**config.mk**
```make
export PLATFORM = ihp-sg13g2
export DESIGN_NAME = jtag_scan_master
export DESIGN_NICKNAME = d
export VERILOG_FILES = /design/src/rtl/jtag_scan_master.sv
export SDC_FILE = /design/constraint.sdc
export NUM_CORES = 1
export LEC_CHECK = 0
export BUFFER_PORTS_ARGS = -buffer_cell sg13g2_buf_2
export CAP_MARGIN = 40
export CELL_PAD_IN_SITES_DETAIL_PLACEMENT = 1
export CELL_PAD_IN_SITES_GLOBAL_PLACEMENT = 1
export CORE_ASPECT_RATIO = 1.25
export CORE_UTILIZATION = 48
export DETAILED_ROUTE_END_ITERATION = 8
export PLACE_DENSITY = 0.88
export SYNTH_ARGS = -nofsm -noshare
export SYNTH_HDL_FRONTEND = slang
export SYNTH_SLANG_ARGS = --single-unit
```
**constraint.sdc**
```tcl
create_clock -name Clock -period 1.87 [get_ports Clock]
set_clock_uncertainty 0.05 [all_clocks]
set_input_delay 0.0935 -clock Clock [delete_from_list [all_inputs] [get_ports Clock]]
set_output_delay 0.0935 -clock Clock [all_outputs]
set_load 0.01 [all_outputs]
```
**src/rtl/jtag_scan_master.sv**
```systemverilog
// rtl/jtag_scan_master.sv - host-side JTAG initiator: one IR or DR scan from Run-Test/Idle back to Idle
module jtag_scan_master #(
    parameter int MAX_LEN = 32,
    parameter int LEN_W   = 6
) (
    input  logic               Clock,
    input  logic               ResetN,
    input  logic               Start,
    input  logic               IsIR,
    input  logic [LEN_W-1:0]   Len,
    input  logic [MAX_LEN-1:0] DataIn,
    input  logic               TDO,
    output logic               TCK,
    output logic               TMS,
    output logic               TDI,
    output logic               Busy,
    output logic               Done,
    output logic               Error,
    output logic [MAX_LEN-1:0] DataOut
);

    typedef enum logic [2:0] {
        S_INIT  = 3'd0,
        S_IDLE  = 3'd1,
        S_HDR   = 3'd2,
        S_SHIFT = 3'd3,
        S_TAIL  = 3'd4
    } state_t;

    localparam logic [LEN_W-1:0] ZERO        = LEN_W'(0);
    localparam logic [LEN_W-1:0] ONE         = LEN_W'(1);
    localparam logic [LEN_W-1:0] INIT_LAST   = LEN_W'(5);
    localparam logic [LEN_W-1:0] HDR_LAST_DR = LEN_W'(2);
    localparam logic [LEN_W-1:0] HDR_LAST_IR = LEN_W'(3);
    localparam logic [LEN_W-1:0] TAIL_LAST   = LEN_W'(1);
    localparam logic [LEN_W-1:0] MAX_L       = LEN_W'(MAX_LEN);

    state_t             state, state_n;
    logic               phase, phase_n;     // 0 = TCK low half, 1 = TCK high half
    logic [LEN_W-1:0]   cnt, cnt_n;         // step index within the current segment
    logic               tck, tck_n;
    logic               tms, tms_n;
    logic               tdi, tdi_n;
    logic               busy, busy_n;
    logic               done, done_n;
    logic               error, error_n;
    logic               ir_q;
    logic [LEN_W-1:0]   len_q;
    logic [MAX_LEN-1:0] shift_q;            // outgoing bits, bit 1 is the next TDI value
    logic [MAX_LEN-1:0] sel_q;              // one-hot position of the bit being captured
    logic [MAX_LEN-1:0] cap_q;
    logic [MAX_LEN-1:0] data_out;
    logic               accept;
    logic               sample;
    logic               advance;
    logic               finish;
    logic [LEN_W-1:0]   last_shift;
    logic [LEN_W-1:0]   hdr_last;

    assign last_shift = len_q - ONE;
    assign hdr_last   = ir_q ? HDR_LAST_IR : HDR_LAST_DR;

    // Next-state and next-output logic; TMS/TDI only change when entering a TCK low half
    always_comb begin
        state_n = state;
        phase_n = phase;
        cnt_n   = cnt;
        tck_n   = tck;
        tms_n   = tms;
        tdi_n   = tdi;
        busy_n  = busy;
        done_n  = 1'b0;
        error_n = 1'b0;
        accept  = 1'b0;
        sample  = 1'b0;
        advance = 1'b0;
        finish  = 1'b0;
        case (state)
            S_IDLE: begin
                tck_n  = 1'b0;
                tms_n  = 1'b0;
                tdi_n  = 1'b0;
                busy_n = 1'b0;
                if (Start) begin
                    if (Len == ZERO || Len > MAX_L) begin
                        done_n  = 1'b1;
                        error_n = 1'b1;
                    end else begin
                        accept  = 1'b1;
                        state_n = S_HDR;
                        phase_n = 1'b0;
                        cnt_n   = ZERO;
                        busy_n  = 1'b1;
                        tms_n   = 1'b1;
                    end
                end
            end
            default: begin
                if (!phase) begin
                    phase_n = 1'b1;
                    tck_n   = 1'b1;
                    sample  = (state == S_SHIFT);
                end else begin
                    phase_n = 1'b0;
                    tck_n   = 1'b0;
                    cnt_n   = cnt + ONE;
                    tdi_n   = 1'b0;
                    case (state)
                        S_INIT: begin
                            if (cnt == INIT_LAST) begin
                                state_n = S_IDLE;
                                busy_n  = 1'b0;
                                tms_n   = 1'b0;
                            end else begin
                                tms_n = ((cnt + ONE) != INIT_LAST);
                            end
                        end
                        S_HDR: begin
                            if (cnt == hdr_last) begin
                                state_n = S_SHIFT;
                                cnt_n   = ZERO;
                                tms_n   = (last_shift == ZERO);
                                tdi_n   = shift_q[0];
                            end else begin
                                tms_n = ir_q && (cnt == ZERO);
                            end
                        end
                        S_SHIFT: begin
                            if (cnt == last_shift) begin
                                state_n = S_TAIL;
                                cnt_n   = ZERO;
                                tms_n   = 1'b1;
                            end else begin
                                advance = 1'b1;
                                tms_n   = ((cnt + ONE) == last_shift);
                                tdi_n   = shift_q[1];
                            end
                        end
                        S_TAIL: begin
                            if (cnt == TAIL_LAST) begin
                                state_n = S_IDLE;
                                busy_n  = 1'b0;
                                done_n  = 1'b1;
                                finish  = 1'b1;
                            end
                            tms_n = 1'b0;
                        end
                        default: begin
                            state_n = S_INIT;
                            cnt_n   = ZERO;
                            tms_n   = 1'b1;
                            busy_n  = 1'b1;
                        end
                    endcase
                end
            end
        endcase
    end

    // Control registers; reset parks the TAP driver in the low half of INIT step 0
    always_ff @(posedge Clock) begin
        if (!ResetN) begin
            state <= S_INIT;
            phase <= 1'b0;
            cnt   <= ZERO;
            tck   <= 1'b0;
            tms   <= 1'b1;
            tdi   <= 1'b0;
            busy  <= 1'b1;
            done  <= 1'b0;
            error <= 1'b0;
        end else begin
            state <= state_n;
            phase <= phase_n;
            cnt   <= cnt_n;
            tck   <= tck_n;
            tms   <= tms_n;
            tdi   <= tdi_n;
            busy  <= busy_n;
            done  <= done_n;
            error <= error_n;
        end
    end

    // Scan datapath: latch request, shift TDI bits out, collect TDO bits, publish on completion
    always_ff @(posedge Clock) begin
        if (!ResetN) begin
            ir_q     <= 1'b0;
            len_q    <= ZERO;
            shift_q  <= '0;
            sel_q    <= '0;
            cap_q    <= '0;
            data_out <= '0;
        end else begin
            if (accept) begin
                ir_q    <= IsIR;
                len_q   <= Len;
                shift_q <= DataIn;
                sel_q   <= MAX_LEN'(1);
                cap_q   <= '0;
            end
            if (sample) begin
                cap_q <= cap_q | (sel_q & {MAX_LEN{TDO}});
            end
            if (advance) begin
                shift_q <= shift_q >> 1;
                sel_q   <= sel_q << 1;
            end
            if (finish) begin
                data_out <= cap_q;
            end
        end
    end

    assign TCK     = tck;
    assign TMS     = tms;
    assign TDI     = tdi;
    assign Busy    = busy;
    assign Done    = done;
    assign Error   = error;
    assign DataOut = data_out;

endmodule

```
==> run_results.csv, run 1 <==
group,metric,value,unit
status,status,"complete, but fails checks",
status,violations,"max-fanout violations",
synthesis,synth-seq-cells,151,
worst_hold_path,hold_end,"shift_q[24]",
pwr,vdd_drop_max,8650,µV
floorplanning,ioPinCount,81,
cells_and_area,seq_area,7400,µm²
critical_path,cp-startpoint,"len_q[2]",
sta,maxSlewViolCount,0,
sta,maxClockFrequency,551,MHz
pwr,power_frac_clock,41.6,%
synthesis,netlist-cell-type-count,35,
synthesis,synth_area_per_cell,17.8,µm²
sta,fin_tns_setup,0,ns
critical_path,crit_fanout,8,
floorplanning,dieArea,41900,µm²
placed_design,pre_cts_ws,0.0679,ns
floorplanning,die_w,187,µm
sta,fin_ws,0.0566,ns
global_routing,antenna_found_initial,0,
routing,num_vias,6714,
routing,wl_per_cell,28.8,µm
worst_hold_path,hp-start,"DataIn[24]",
critical_path,reg2reg_to,"shift_q[2]",
critical_path,required,2.04,ns
critical_path,startpoint_type,"register",
pwr,finalPower,9.09,mW
cells_and_area,layout_common_cells,"dfrbpq_1 (151), tiehi (151), nand2_1 (96), buf_2 (96), a21oi_1 (84)",
floorplanning,fp.dieH,225,µm
floorplanning,row_count,49,
synthesis,yosys_warnings,1,
pwr,switchingPower,1.73,mW
placed_design,io_buffers,80,
routing,viasPerCell,5.91,
clocking,cts_inserted_buffers,49,
clocking,cts_tree,"done",
clocking,path_clk_slew,0.03,ns
global_routing,grt_pass1_wl,50000,µm
clocking,clockRootBuffer,"buf_8",
clocking,clock_latency,0.38,ns
job,cap_violations,0,
placed_design,gp_congestion,0.489,
critical_path,setup.worst_path.class,"reg -> reg",
pwr,combPwrFrac,8.1,%
cells_and_area,syn_to_final_growth,28.6,%
worst_hold_path,hold_path_class,"in -> reg",
synthesis,netlist_area,13800,µm²
pwr,p_int,7.36,mW
cells_and_area,antennaDiodeCount,0,
cells_and_area,fillCellCount,1810,
sta,hold_viol_final,0,
clocking,htreeDepth,5,
critical_path,r2r-start,"len_q[2]",
critical_path,worstSetupEndpointType,"register",
floorplanning,coreArea,28000,µm²
sta,post-route-period-util,97.0,%
pwr,p_leak,629,nW
routing,dr.pass1.iters,5,
sta,tightest_slew,0.280,ns
cells_and_area,final_cells,1137,
cells_and_area,layout.nets,1173,
routing,drc,0,
global_routing,grt_pass1_vias,6990,
sta,relSlewSlack,88.8,%
synthesis,seq_area_frac_synth,53.6,%
placed_design,dp_hpwl,19700,µm
pwr,switching_share,19.0,%
clocking,clock_sinks,151,
sta,period_minus_slack,1.81,ns
sta,drv_fanout,1,
pwr,p_per_area,512,nW/µm²
cells_and_area,drive_gt1_share,17.6,%
routing,wl,32700,µm
floorplanning,start_util,49.3,%
global_routing,grt_use_total,10.4,%
critical_path,rr_worst_depth,9,
cells_and_area,final_core_util,63.4,%
global_routing,grt_max_degree,17,
global_routing,grt_overflow,0,
routing,postRouteAntennaNets,0,
critical_path,cp.arrival,1.98,ns
cells_and_area,multi_input_area,5420,µm²
pwr,p_seq_share,50.3,%
critical_path,ff2ff_setup_slack,0.06,ns
sta,setup_viol,0,
floorplanning,n_tap_cell,0,
clocking,clockBufferDepth,3,
placed_design,dp.cells,1037,
worst_hold_path,worstHoldPathCells,4,
routing,drt_iter0_drc,478,
synthesis,synth_cells,775,
## routing by layer
| layer | track usage (%) | up-vias | wire length, µm |
|---|---|---|---|
| Metal1 | - | 3321 | - |
| Metal2 | 29.4 | 3233 | 19800 |
| Metal3 | 13.4 | 160 | 11900 |
| Metal4 | 0.288 | 0 | 1040 |
| Metal5 | 0 | - | 0 |
## sequential cells by signal, indices dropped and copies added (netlist names), 3 cells and up
name / count
state: 3
cap_q: 32
len_q: 6
shift_q: 32
sel_q: 32
DataOut: 32
cnt: 6
## synthesized netlist by cell type (all sizes together)
cell type,instances,area share (%)
o21ai,42,2.8
a22oi,5,0.39
dfrbpq,151,54
xor2,2,0.21
a21o,3,0.29
and3,5,0.46
xnor2,9,0.95
a21oi,87,5.8
nor2,77,4.6
buf,63,6.4
or2,7,0.46
nor3,38,3.7
a221oi,3,0.32
nand2,96,5.0
or4,1,0.11
or3,3,0.28
nand4,32,2.5
mux2,36,4.7
inv,17,0.67
and2,6,0.39
nor4,7,0.71
tiehi,1,0.053
nand3b,1,0.092
nand3,11,0.72
nand2b,35,2.3
nor2b,37,2.4
## critical path: stages (launching register included)
cell and delay [ns]:
dfrbpq_1 0.25, nor4_2 0.22, buf_1 0.13, a21oi_2 0.08, nor4_2 0.18, a21o_2 0.20
buf_2 0.15, buf_2 0.15, nor2_1 0.09, nor3_2 0.15
## area by class of cell
cell class              count  share of cell area, %
clock buffers              49                   8.48
tie cells                 151                   6.18
repair buffers            217                   12.3
clock inverters             9                  0.276
multi-input cells         543                   30.6
flip-flops and latches    151                   41.7
inverters                  17                  0.521
## worst max-delay path by stage
stage	end
floorplan	shift_q[0]
global placement	shift_q[23]
CTS	sel_q[28]
finish	shift_q[2]
detailed placement	shift_q[13]
global route	shift_q[2]
## metrics by stage
stage | instance area (µm²) | hold WS, ns
6_report | 17700 | 0.0312
3_5_place_dp | 15500 | 0.226
2_1_floorplan | 14900 | 0.149
5_1_grt | 17700 | 0.00476
3_3_place_gp | 15500 | 0.220
4_1_cts | 17700 | 0.0211
## power by group through the flow
stage          sequential, mW  clock, mW  combinational (mW)
6_report                 4.57       3.78               0.736
5_1_grt                  4.58       3.95               0.797
4_1_cts                  4.57       3.75               0.692
3_5_place_dp             4.61          0               0.633
3_3_place_gp             4.61          0               0.620
2_1_floorplan            4.58          0               0.487
## repair_timing
action,4_1_cts,5_1_grt
hold buffers,39,0
setup buffers,0,3
endpoints found under the hold margin,40,0
endpoints found under the setup margin,0,60
gates resized for setup,0,8
## logic make-up (layout without fill, tap and decap cells)
logic type,Yosys count,after routing,share of synthesized area (%)
buffers and inverters,80,292,7.09
DFF,151,151,53.6
and+or+nand+nor,356,356,23.8
AOI/OAI and AO/OA,140,140,9.60
xor gates and xnor gates,11,11,1.16
other,1,151,0.0526
muxes,36,36,4.73
Power figures use the tool's default switching activity.
==> run 2, diff against run 1 <==
==> config.mk (replaced) <==
export PLATFORM = ihp-sg13g2
export DESIGN_NAME = jtag_scan_master
export DESIGN_NICKNAME = d
export VERILOG_FILES = /design/src/rtl/jtag_scan_master.sv
export SDC_FILE = /design/constraint.sdc
export NUM_CORES = 1
export LEC_CHECK = 0
export ABC_AREA = 1
export BUFFER_PORTS_ARGS = -buffer_cell sg13g2_buf_1
export CAP_MARGIN = 40
export CORE_ASPECT_RATIO = 1.25
export CORE_UTILIZATION = 59
export DETAILED_ROUTE_END_ITERATION = 8
export PLACE_DENSITY = 0.88
export SYNTH_ARGS = -nofsm -noshare
export SYNTH_HDL_FRONTEND = slang
export SYNTH_SLANG_ARGS = --single-unit
==> run 2 against run 1 <==
  * The run still ends with max-fanout violations unresolved
  * Combinational power shrank 15%
  * Routed wire length shrank 22%
  * Power shrank 2.9%
  * Via count grew 1.9%
  * Clock power shrank 3%
  * Register-to-register slack gained 0.07 ns
  * Hold slack lost 0.018 ns
  * Non-clock buffer count grew 1
  * Critical endpoint is now shift_q[10]
==> run_results.csv, run 2 <==
group,metric,value,unit
status,status,"complete, but fails checks",
status,violations,"max-fanout violations",
synthesis,ys.flop_type,"dfrbpq_1",
clocking,htreeDepth,5,
sta,maxClockFrequency,573,MHz
critical_path,setup.worst_path.class,"reg -> reg",
pwr,switching_share,17.5,%
placed_design,dpl_cell_area,15200,µm²
global_routing,grt_max_degree,17,
critical_path,cp_top_family,"simple AND/OR/NAND/NOR gates",
sta,drv_fanout,1,
sta,post-route-period-util,93.4,%
routing,drc,0,
routing,wl_metal3,9520,µm
floorplanning,fp.dieH,204,µm
cells_and_area,layout.nets,1287,
critical_path,slowest_stage,"dfrbpq_2",
job,cap_violations,0,
clocking,cts_inserted_buffers,49,
routing,wl_per_cell,20.3,µm
critical_path,r2r-start,"len_q[1]",
critical_path,reg2reg_to,"shift_q[10]",
cells_and_area,final_cells,1251,
placed_design,io_buffers,80,
critical_path,cp.arrival,1.93,ns
clocking,clock_latency,0.37,ns
sta,hold_ws,0.0132,ns
critical_path,required,2.05,ns
global_routing,grt_pass1_vias,6646,
floorplanning,ioPinCount,81,
placed_design,dp.cells,1150,
cells_and_area,fin_area,17500,µm²
cells_and_area,layout_common_cells,"a21oi_1 (174), buf_1 (165), tiehi (151)",
synthesis,synth_cells,889,
synthesis,synth_area_per_cell,15.2,µm²
synthesis,seq_area_frac_synth,54.6,%
sta,fin_tns_setup,0,ns
clocking,cts_tree,"done",
floorplanning,n_tap_cell,0,
synthesis,synthTopCellsByArea,"dfrbpq_1 (55%), a21oi_1 (12%), nand2_1 (7.7%), nand3_1 (5.2%), inv_1 (4.8%)",
synthesis,synth_common_cells,"a21oi_1 (174), dfrbpq_1 (151), nand2_1 (143), inv_1 (119), nand3_1 (78)",
critical_path,startpoint_type,"register",
routing,metal2_length,14500,µm
critical_path,worstPathCellList,"nor2_2 > nand2_2 > nand2_1 > nand2_2 > nand2_1 > nand2_1 > nor2_1 > nand3_1 > nand3_1 > buf_8 > inv_8 > buf_2 > buf_1 > a21oi_1",
pwr,switchingPower,1.55,mW
worst_hold_path,hold_path_class,"in -> reg",
critical_path,worstSetupEndpointType,"register",
global_routing,grt_overflow,0,
worst_hold_path,hold_end,"DataOut[4]",
sta,relSlewSlack,90.0,%
clocking,clockRootBuffer,"buf_8",
cells_and_area,antennaDiodeCount,0,
pwr,p_leak,436,nW
routing,wl,25500,µm
cells_and_area,drive_gt1_share,6.31,%
pwr,p_per_area,504,nW/µm²
sta,setup_viol,0,
global_routing,antenna_found_initial,0,
pwr,p_seq_share,51.5,%
pwr,power_frac_clock,41.4,%
global_routing,grt_pass1_wl,41600,µm
routing,drt_iter0_drc,451,
routing,postRouteAntennaNets,0,
synthesis,yosys_warnings,1,
floorplanning,start_util,60.4,%
worst_hold_path,hp-start,"ResetN",
cells_and_area,syn_to_final_growth,29.1,%
placed_design,dp_hpwl,17500,µm
floorplanning,coreArea,22400,µm²
synthesis,yosysMostFrequentCell,"a21oi_1",
sta,hold_viol_final,0,
pwr,vdd_drop_max,5100,µV
worst_hold_path,worstHoldPathCells,3,
critical_path,ff2ff_setup_slack,0.12,ns
critical_path,critPathBufInv,4,
routing,num_vias,6842,
clocking,clock_sinks,151,
critical_path,worst_path_most_repeated_cell,"nand2_1",
floorplanning,row_count,44,
floorplanning,die_w,171,µm
cells_and_area,mostFrequentLayoutCell,"a21oi_1",
synthesis,netlist-cell-type-count,29,
clocking,path_clk_slew,0.03,ns
clocking,clockBufferDepth,3,
synthesis,yosysTopAreaCellShare,54.6,%
global_routing,grt_use_total,10.1,%
synthesis,netlist_area,13500,µm²
routing,wl_metal4,1450,µm
routing,viasPerCell,5.47,
synthesis,synth-seq-cells,151,
routing,dr.pass1.iters,4,
critical_path,rr_worst_depth,14,
sta,tightest_slew,0.250,ns
pwr,combPwrFrac,7.1,%
placed_design,gp_congestion,0.523,
critical_path,slowest_delay,0.21,ns
sta,maxSlewViolCount,0,
sta,period_minus_slack,1.75,ns
pwr,p_int,7.27,mW
synthesis,yosysTopAreaCell,"dfrbpq_1",
critical_path,crit_fanout,8,
floorplanning,dieArea,34900,µm²
==> run 2: final cells by class <==
class	count	area [µm²]
Timing Repair Buffer	218	2010
Inverter	122	684
Tie cell	151	1100
Clock buffer	49	1500
Clock inverter	9	49.0
Multi-Input combinational cell	551	4750
Fill cell	893	4940
Sequential cell	151	7400
==> run 2: repair_timing <==
action / 4_1_cts / 5_1_grt
setup buffers: 0 / 4
endpoints found under the setup margin: 0 / 55
hold buffers: 39 / 0
resized for setup: 0 / 8
endpoints found under the hold margin: 41 / 0
==> run 2: metal layers <==
metal,global-route usage [%],vias to the layer above,share of wire [%]
Metal1,-,3563,-
Metal2,28.5,3027,57
Metal3,13.3,250,37
Metal4,0.333,2,5.7
Metal5,0,-,0.035
==> run 2: tightest hold or removal path: stages <==
cell and delay, ns:
buf_1 0.15, o21ai_1 0.10, a21oi_1 0.04
==> run 2: kinds of logic after synthesis <==
group           after synthesis  synth area share (%)
simple gates                315                  18.7
buf+inv                     186                  10.3
compound gates              224                  15.1
flops                       151                  54.6
xor+xnor                     12                  1.29
other cells                   1                0.0536
==> run 2: per-stage QoR <==
step / power [mW] / utilization, % / setup WS (ns)
6_report: 8.82 / 78.0 / 0.124
3_3_place_gp: 5.09 / 67.9 / 0.213
3_5_place_dp: 5.11 / 67.9 / 0.130
4_1_cts: 8.83 / 77.7 / 0.123
5_1_grt: 9.09 / 78.0 / -0.0597
2_1_floorplan: 4.97 / - / 0.462
==> run 2: power groups by stage <==
stage	registers, mW	clock network, mW	logic (mW)
after floorplan	4.55	0	0.420
after global placement	4.57	0	0.523
after detailed placement	4.57	0	0.538
after CTS	4.54	3.69	0.600
after global routing	4.54	3.85	0.702
final	4.54	3.65	0.626
==> run 2: how the worst max path moves through the flow <==
stage | from | endpoint | slack [ns] | cells after the start
after floorplan | len_q[1] | shift_q[30] | 0.46 | 14
after global placement | state[0] | shift_q[6] | 0.21 | 13
after detailed placement | len_q[1] | sel_q[30] | 0.13 | 13
after CTS | len_q[1] | sel_q[30] | 0.12 | 13
after global routing | len_q[1] | shift_q[10] | -0.06 | 14
final | len_q[1] | shift_q[10] | 0.12 | 14
==> run 3, diff against run 2 <==
--- a/config.mk
+++ b/config.mk
@@ -9,9 +9,9 @@
 export BUFFER_PORTS_ARGS = -buffer_cell sg13g2_buf_1
 export CAP_MARGIN = 40
 export CORE_ASPECT_RATIO = 1.25
-export CORE_UTILIZATION = 59
+export CORE_UTILIZATION = 53
 export DETAILED_ROUTE_END_ITERATION = 8
-export PLACE_DENSITY = 0.88
+export PLACE_DENSITY = 0.84
 export SYNTH_ARGS = -nofsm -noshare
 export SYNTH_HDL_FRONTEND = slang
 export SYNTH_SLANG_ARGS = --single-unit
==> constraint.sdc (replaced) <==
create_clock -name Clock -period 1.5 [get_ports Clock]
set_clock_uncertainty 0.05 [all_clocks]
set_input_delay 0.075 -clock Clock [delete_from_list [all_inputs] [get_ports Clock]]
set_output_delay 0.075 -clock Clock [all_outputs]
set_load 0.01 [all_outputs]
==> run 3 against run 2 <==
  * The run ends with max-fanout violations, negative setup slack unresolved
  * Clock power grew 26%
  * Power grew 27%
  * Register-to-register slack lost 0.28 ns
  * Critical endpoint is now shift_q[25]
  * Critical path depth is the same
  * Setup slack lost 0.28 ns
  * Sequential share of layout area shrank 3.6 points
  * Combinational power grew 46%
  * Largest cell class unchanged
  * Final cell count grew 3.6%
  * Count of clock-buffer cells in the layout is the same
  * Maximum frequency grew 5.4%
  * Die area grew 9.1%
  * Sequential power grew 25%
==> run_results.csv, run 3 (same netlist as run 2, synthesis figures left out) <==
group,metric,value,unit
sta,fin_ws,-0.158,ns
sta,relSlewSlack,89.6,%
cells_and_area,final_cells,1296,
routing,num_vias,7459,
pwr,vdd_drop_max,27900,µV
critical_path,worstSetupEndpointType,"register",
pwr,switchingPower,2.04,mW
placed_design,gp_congestion,0.543,
sta,maxClockFrequency,603,MHz
clocking,clockRootBuffer,"buf_8",
routing,drt_iter0_drc,541,
floorplanning,die_w,178,µm
critical_path,cp-endpoint,"shift_q[25]",
pwr,switching_share,18.3,%
critical_path,ff2ff_setup_slack,-0.16,ns
floorplanning,start_util,54.7,%
critical_path,rr_worst_depth,14,
routing,wl,31200,µm
sta,rsz0062_at_grt,"true",
critical_path,cp-startpoint,"len_q[0]",
floorplanning,coreArea,24800,µm²
clocking,cts_tree,"done",
routing,drc,0,
critical_path,startpoint_type,"register",
routing,wl_metal3,11200,µm
critical_path,required,1.68,ns
clocking,clock_latency,0.37,ns
cells_and_area,layout.nets,1332,
floorplanning,row_count,46,
pwr,finalPower,11.2,mW
pwr,combPwrFrac,8.2,%
routing,dr.pass1.iters,5,
clocking,clock_sinks,151,
critical_path,setup.worst_path.class,"reg -> reg",
routing,metal2_length,16900,µm
status,status,"complete, but fails checks",
pwr,power_frac_clock,41.1,%
placed_design,dp_hpwl,17600,µm
sta,post-route-period-util,111,%
cells_and_area,layout_common_cells,"buf_1 (162), tiehi (151), dfrbpq_1 (148)",
sta,hold_viol_final,0,
floorplanning,fp.dieH,214,µm
critical_path,r2r-start,"len_q[0]",
pwr,p_leak,538,nW
sta,tightest_slew,0.261,ns
critical_path,cp.arrival,1.83,ns
routing,wl_metal4,3090,µm
floorplanning,dieArea,38100,µm²
pwr,p_per_area,584,nW/µm²
clocking,htreeDepth,5,
critical_path,reg2reg_to,"shift_q[25]",
placed_design,io_buffers,80,
routing,wl_per_cell,24.1,µm
routing,top_layer,"Metal5",
sta,drv_fanout,1,
worst_hold_path,hold_path_class,"in -> reg",
sta,period_minus_slack,1.66,ns
clocking,path_clk_slew,0.03,ns
placed_design,pre_cts_ws,-0.0958,ns
global_routing,grt_max_degree,17,
pwr,p_seq_share,50.7,%
floorplanning,ioPinCount,81,
cells_and_area,syn_to_final_growth,41.2,%
floorplanning,n_tap_cell,0,
routing,postRouteAntennaNets,0,
clocking,cts_inserted_buffers,49,
cells_and_area,mostFrequentLayoutCell,"buf_1",
global_routing,antenna_found_initial,0,
job,cap_violations,0,
critical_path,crit_fanout,6,
sta,setup_viol,66,
pwr,p_int,9.13,mW
placed_design,dp.cells,1177,
global_routing,grt_pass1_wl,45100,µm
global_routing,grt_overflow,0,
sta,maxSlewViolCount,0,
routing,viasPerCell,5.76,
cells_and_area,antennaDiodeCount,0,
global_routing,grt_pass1_vias,6980,
clocking,clockBufferDepth,3,
global_routing,grt_use_total,10.1,%
status,violations,"max-fanout violations, negative setup slack",
cells_and_area,final_core_util,77.2,%
cells_and_area,drive_gt1_share,17.7,%
-- run 3: layer usage --
| metal | track usage (%) | vias up |
|---|---|---|
| Metal2 | 27.3 | 3356 |
| Metal3 | 13.3 | 435 |
| Metal4 | 1.49 | 9 |
| Metal1 | - | 3659 |
| Metal5 | 0 | - |
-- run 3: layout make-up --
class	instances	area [µm²]
inverter	122	702
tie	151	1100
fill	878	5650
sequential	151	7400
clock inverter	9	49.0
clock buffer	49	1500
timing repair buffer	263	3200
multi-input combinational	551	5180
-- run 3: stage by stage --
stage / hold slack [ns] / instance area, µm² / TNS [ns]
after floorplan: 0.134 / 14600 / 0
after global placement: 0.215 / 15700 / 0
after detailed placement: 0.225 / 15700 / -2.67
after CTS: 0.00869 / 18500 / -1.42
after global routing: 0.0279 / 19100 / -12.67
final: 0.0408 / 19100 / -4.39
-- run 3: how the worst min path moves through the flow --
stage | startpoint | to | slack [ns] | depth (start not counted)
final | ResetN | DataOut[7] | 0.04 | 4
after detailed placement | DataOut[10] | DataOut[10] | 0.23 | 2
after global placement | DataIn[31] | shift_q[31] | 0.22 | 3
after global routing | ResetN | DataOut[7] | 0.03 | 4
after floorplan | DataIn[31] | shift_q[31] | 0.13 | 2
after CTS | ResetN | DataOut[7] | 0.009 | 4
-- run 3: critical path, stage by stage, from the launching register on --
cell	delay, ns
dfrbpq_2	0.18
nor2_2	0.13
nand2_2	0.11
nor2_2	0.11
nand2_2	0.06
nand3_1	0.06
nand2_1	0.06
nand3_1	0.08
nand3_1	0.14
buf_8	0.15
buf_1	0.09
buf_8	0.08
nand2_1	0.04
nand2_1	0.09
a21oi_1	0.11
-- run 3: power groups by stage --
| stage | clock network, mW | registers (mW) | logic, mW |
|---|---|---|---|
| floorplan | 0 | 5.68 | 0.523 |
| global placement | 0 | 5.70 | 0.703 |
| detailed placement | 0 | 5.70 | 0.719 |
| CTS | 4.61 | 5.66 | 0.814 |
| global route | 4.80 | 5.67 | 1.01 |
| finish | 4.59 | 5.66 | 0.914 |
-- run 3: what timing repair did --
item | in CTS | in global routing
setup buffers | 8 | 12
hold endpoints to repair | 46 | 0
pin swaps | 14 | 26
setup endpoints to repair | 64 | 82
gates resized for setup | 68 | 91
hold buffers | 41 | 0
